**src/rtl/wb_regfile.sv**
```systemverilog
// Write-back stage: selects the MEM/WB result, commits it into a 32-entry register file,
// serves two bypassed ID read ports and keeps a saturating count of committed writes.
module wb_regfile #(
  parameter int DATA_W = 32,
  parameter int ADDR_W = 5,
  parameter int CNT_W  = 16
) (
  input  logic              clk,
  input  logic              rst_n,
  input  logic              WB_RegWriteIn,
  input  logic              WB_MemtoRegIn,
  input  logic [DATA_W-1:0] ReadDataIn,
  input  logic [DATA_W-1:0] ALURIn,
  input  logic [ADDR_W-1:0] MuxIn,
  input  logic [ADDR_W-1:0] ReadReg1,
  input  logic [ADDR_W-1:0] ReadReg2,
  output logic [DATA_W-1:0] ReadData1,
  output logic [DATA_W-1:0] ReadData2,
  output logic [DATA_W-1:0] WriteData,
  output logic [CNT_W-1:0]  WbCount
);

  localparam int DEPTH = 2 ** ADDR_W;

  // Register 0 is hardwired to zero, so storage starts at index 1.
  logic [DATA_W-1:0] regs [1:DEPTH-1];

  logic write_en;
  logic commit;
  logic cnt_max;

  assign WriteData = WB_MemtoRegIn ? ReadDataIn : ALURIn;

  // Bypass and commit share one qualifier: a live write that is not held in reset.
  assign write_en = rst_n && WB_RegWriteIn;
  assign commit   = write_en && (MuxIn != '0);
  assign cnt_max  = (WbCount == {CNT_W{1'b1}});

  // NOTE: the register array is cleared by reset because every entry must read zero
  // after reset; this costs a reset mux per bit and keeps it out of RAM macros.
  always_ff @(posedge clk) begin
    if (!rst_n) begin
      for (int i = 1; i < DEPTH; i++) begin
        // NOTE: sequential state uses non-blocking assignments so every flop samples
        // pre-edge values regardless of statement order.
        regs[i] <= '0;
      end
      WbCount <= '0;
    end else if (commit) begin
      regs[MuxIn] <= WriteData;
      if (!cnt_max) begin
        WbCount <= WbCount + CNT_W'(1);
      end
    end
  end

  always_comb begin
    // NOTE: the output gets a default first so no path through the block infers a latch.
    ReadData1 = '0;
    if (ReadReg1 == '0) begin
      ReadData1 = '0;
    end else if (write_en && (MuxIn == ReadReg1)) begin
      ReadData1 = WriteData;
    end else begin
      ReadData1 = regs[ReadReg1];
    end
  end

  always_comb begin
    ReadData2 = '0;
    if (ReadReg2 == '0) begin
      ReadData2 = '0;
    end else if (write_en && (MuxIn == ReadReg2)) begin
      ReadData2 = WriteData;
    end else begin
      ReadData2 = regs[ReadReg2];
    end
  end

endmodule

```
**config.mk**
```make
export PLATFORM = ihp-sg13g2
export DESIGN_NAME = wb_regfile
export DESIGN_NICKNAME = d
export VERILOG_FILES = /design/src/rtl/wb_regfile.sv
export SDC_FILE = /design/constraint.sdc
export NUM_CORES = 2
export LEC_CHECK = 0
export BUFFER_PORTS_ARGS = -buffer_cell sg13g2_buf_1
export CORE_MARGIN = 18
export CORE_UTILIZATION = 40
export DETAILED_ROUTE_END_ITERATION = 10
export GPL_TIMING_DRIVEN = 0
export SLEW_MARGIN = 40
export SYNTH_ARGS = -nofsm -noshare
export SYNTH_HDL_FRONTEND = slang
export SYNTH_SLANG_ARGS = --single-unit
```
**constraint.sdc**
```tcl
create_clock -name clk -period 1.6 [get_ports clk]
set_input_delay 0.32 -clock clk [delete_from_list [all_inputs] [get_ports clk]]
set_output_delay 0.32 -clock clk [all_outputs]
set_load 0.05 [all_outputs]
```
Word level (Yosys, flattened, before mapping)
Memories as Yosys holds them, arrays and structs flattened.
Cells that the tools add are included.
{"block": "word_totals", "reg_bits": 16, "word_cells": 28, "n_memories": 1, "input_bits": 83, "ram_bits": 992}
{"block": "classes", "addsub": 1, "bitwise_logic": 1, "reduce_logical": 9, "muxes": 12, "eq_ne": 3}
{"memory": "regs", "depth": 31, "width": 32, "rd": 2, "rd_clocked_by_memory_dff": 0, "wr": 31, "line": "26", "source": "logic [DATA_W-1:0] regs [1:DEPTH-1];"}
{"operator": "32-bit 2-to-1 mux", "count": 6}
{"operator": "32-bit OR reduction", "count": 1}
{"operator": "16-bit by 1-bit adder with 16-bit output, second input constant", "count": 1}
{"operator": "16-bit == test, second input constant", "count": 1}
{"operator": "5-bit == test", "count": 2}
{"operator": "5-bit logical NOT", "count": 2}
{"operator": "1-bit 2-to-1 mux", "count": 5}
{"operator": "5-bit 2-to-1 mux", "count": 1}
{"operator": "5-bit nonzero test", "count": 1}
{"operator": "1-bit logical AND", "count": 4}
{"operator": "2-bit AND reduction", "count": 1}
{"operator": "1-bit NOT", "count": 1}

Logic depth before layout (Yosys ltp)
{"block": "depth", "word_depth": 7, "depth_mapped": 11}

Least setup slack after synthesis
Ideal clock, no wire load.
{"block": "synth_timing", "kind": "input-to-output", "startpoint": "input port ReadReg2[2]", "endpoint": "output port ReadData2[18]", "arrival_ns": 1.419, "required_time_ns": 1.280, "stages": 7, "slack_ns": -0.139, "n_path_buf": 4, "path_cell_list": "buf_2 -> buf_8 -> buf_4 -> buf_2 -> mux4_1 -> a221oi_1 -> a21o_1"}
{"block": "synth_between", "elab_chain_len": 4}
{"element": "start, declared", "line": "16", "source": "input logic [ADDR_W-1:0] ReadReg2,"}
{"element": "branches (longest 3 deep; another with memory read 31 x 32 bit)"}
{"element": "32-bit 2-to-1 mux *", "line": "71", "source": "if (ReadReg2 == '0) begin"}
{"element": "end, declared", "line": "18", "source": "output logic [DATA_W-1:0] ReadData2,"}
Mark *: on every way between the ends.

Worst setup path in the final report
{"block": "layout_timing", "startpoint": "input port ReadReg2[0]", "endpoint": "output port ReadData2[25]"}
Same word-level chain as after synthesis.

==> results by group <==
Status
  – Status: finished, violations left
  – Failing checks: fanout limit, setup timing

Die
  – # rows: 135
  – Die Span Y: 548 µm
  – Starting Density: 40.2%
  – Core box area: 261,000 µm²
  – Die width: 548 µm
  – Tap Count: 0
  – Die area: 300,000 µm²
  – Io pins: 195

Clock network
  – H-tree depth: 5
  – CTS Sinks: 1,008
  – Clk buf depth: 4
  – Skew-Pair Late Insertion Delay: 0.42 ns
  – CTS clock-pin slew for the worst setup and hold paths: 0.02 ns
  – CTS tree: done
  – CTS Buf Count: 175
  – Clock Root Buffer: buf_16

Route
  – DRT Metal2 WL: 160,000 µm
  – Via Count: 58.1k
  – WL per Instance: 55.2 µm
  – Routed wl Metal4: 50,700 µm
  – Via density: 7.56
  – Drc violations: 0
  – First-pass DRT Iterations: 5
  – Metal3 wire length: 197,000 µm
  – Post-Route WL: 424,000 µm
  – Drt initial violations: 6,982
  – Routed Antenna Nets: 0

GRT
  – Metal4 usage: 3.65%
  – Vias in the first global route: 54.0k
  – Remaining global-route overflow: 0
  – First-pass GRT wire length: 552,000 µm
  – GRT Util Overall: 17.3%
  – GR Util Metal3: 30.1%
  – Largest net degree at the start of global routing: 17
  – Most Crowded Layer GR: Metal2
  – Metal2 GRT Util: 34.1%
  – Antenna violations before repair: 0

Setup path
  – CP max FO: 7
  – CP Class: in -> out
  – Critical path arrival: 2.09 ns
  – Crit path capture type: output pin
  – Startpoint types: input pin
  – Worst EP required: 1.28 ns

Pwr
  – Total power: 67.0 mW
  – Clock power frac: 36.9%
  – Combinational Power Share: 11.7%
  – Sw Ratio: 19.4%
  – Share of total power in sequential cells: 51.4%
  – Total power divided by cell area: 475 nW/µm²
  – Lkg Pwr: 8760 nW
  – NetSw: 13.0 mW
  – Int Pwr: 54.0 mW
  – Worst VDD drop: 0.0554 V

Timing
  – Final hold viol count: 0
  – Max-fanout violation count: 2
  – Endpoints failing setup: 343
  – RSZ-0062 raised after global routing: yes
  – Normalized max-slew margin: 79.5%
  – Max Fclk: 0.416 GHz
  – Sum of negative setup slack: -52.33 ns
  – Post-route setup slack: -0.805 ns
  – Final Cycle Share: 150%
  – Final min period: 2.41 ns
  – Max Slew Vio Count: 0
  – Worst slew pin tran: 0.513 ns
  – Clock Skew: 0.00687 ns

Synthesis
  – Post-Syn Instances: 5,434
  – Main flop type after synthesis: dfrbpq_1
  – Seq/Total Area, Yosys: 47.1%
  – Yosys warns: 2
  – Most frequent cell after synthesis: nand3_1
  – Top post-synthesis cells by area: dfrbpq_1 (47%), mux4_1 (14%), nand3_1 (9.3%)
  – Synth Register Bits: 1,008
  – Synth top area share: 47.1%
  – Syn avg cell area: 19.3 µm²
  – Synth cell count leaders: nand3_1 (1,073), o21ai_1 (1,015), dfrbpq_1 (1,008)
  – Synth Cell Area: 105,000 µm²
  – Cell taking the most area after synthesis: dfrbpq_1
  – Yosys cell types: 39

Final layout
  – FF/Latch Area: 49,400 µm²
  – Multi-input gate area: 47,500 µm²
  – Nets: 7,767
  – Area delta synth->final: 34.6%
  – Layout cell share with drive strength beyond 1: 17.6%
  – Final core utilization: 54.0%
  – # fillers: 13.4k
  – Final std cells w/o fill: 7,685

Place
  – GPL Wtd Cong: 0.622
  – DPL Wire Length: 338,000 µm
  – DP Cell Count: 7,269
  – Pre-CTS setup slack: -3.25 ns
  – Port Buffers: 183

Flow run
  – Max Cap Viol: 0

Min path
  – HP Class: in -> reg
==> worst paths after layout <==
path         cells past startpoint           start  slack, ns       endpoint
max                             14     ReadReg2[0]      -0.81  ReadData2[25]
min                              4  ReadDataIn[30]       0.25    regs[5][30]
max reg2reg                      8     WbCount[13]       0.15     WbCount[3]
min reg2reg                      2    regs[12][26]       0.30   regs[12][26]
==> flip-flops by register name (all words and copies together), names as in the netlist <==
signal   count
WbCount     16
regs       992
==> per-layer routing <==
layer   vias up  part of all wire [%]
Metal3     4781                    46
Metal4      552                    12
Metal1    25036                     -
Metal5        -                   3.8
Metal2    27741                    38
==> power by group through the flow <==
stage | registers [mW] | clock network (mW) | logic (mW)
2_1_floorplan | 34.7 | 0 | 3.35
3_3_place_gp | 34.7 | 0 | 5.21
3_5_place_dp | 34.7 | 0 | 5.80
4_1_cts | 34.5 | 24.3 | 7.15
5_1_grt | 34.5 | 25.3 | 7.94
6_report | 34.5 | 24.7 | 7.86
==> stage by stage <==
stage / instance area (µm²) / hold slack (ns)
final: 141000 / 0.246
after floorplan: 113000 / 0.274
after global placement: 114000 / 0.285
after CTS: 138000 / 0.154
after detailed placement: 119000 / 0.292
after global routing: 141000 / 0.144
==> worst max-delay path, stage by stage <==
cell      delay [ns]
buf_16          0.07
buf_1           0.11
buf_16          0.09
buf_16          0.07
buf_16          0.08
buf_16          0.08
buf_16          0.07
buf_16          0.08
buf_2           0.12
mux2_1          0.19
a221oi_1        0.19
nand3_1         0.30
a21o_2          0.22
buf_8           0.10
==> cell type report <==
class | count | area share [%]
diodes | 1 | 0.00386
plain buffers | 726 | 8.37
clock buffers | 177 | 5.69
inverters | 44 | 0.204
multi-input cells | 3642 | 33.7
flip-flops and latches | 1008 | 35.0
tie cells | 1008 | 5.19
repair buffers | 1079 | 11.9
==> what timing repair did <==
item / in CTS / in global routing
endpoints found under the setup margin: 906 / 482
hold endpoints to repair: 0 / 0
pin swaps: 218 / 163
cloned: 0 / 0
setup buffers: 145 / 108
gates resized for setup: 1279 / 275
hold buffers: 0 / 0
==> layout by cell type, fill, tap and decap left out, types with 33 or more instances in the layout <==
master    Yosys  layout
a21oi_1      84      38
and4_1       33      33
tiehi         1    1008
a21oi_2       0      46
and3_1       61      61
dfrbpq_1   1008    1008
buf_8        35     267
nand2_1     172     150
nand3_1    1073    1073
buf_2       216     210
nor2_1       48      44
buf_1       233     820
and2_1       83      78
buf_4       251     281
nand4_1      74      74
nor2b_1      41      34
a21o_2        1      65
buf_16        4     404
a22oi_1     176     176
mux2_1      208     207
o21ai_1    1015    1015
mux4_1      378     378
==> cell families after synthesis <==
logic type / share of synthesized area (%)
AO/OA/AOI/OAI: 12.3
AND/OR/NAND/NOR: 14.9
XOR/XNOR: 0.222
buffers and inverters: 8.15
other: 0.00692
multiplexers: 17.3
flip-flops: 47.1
(Power assumes the default switching activity.)
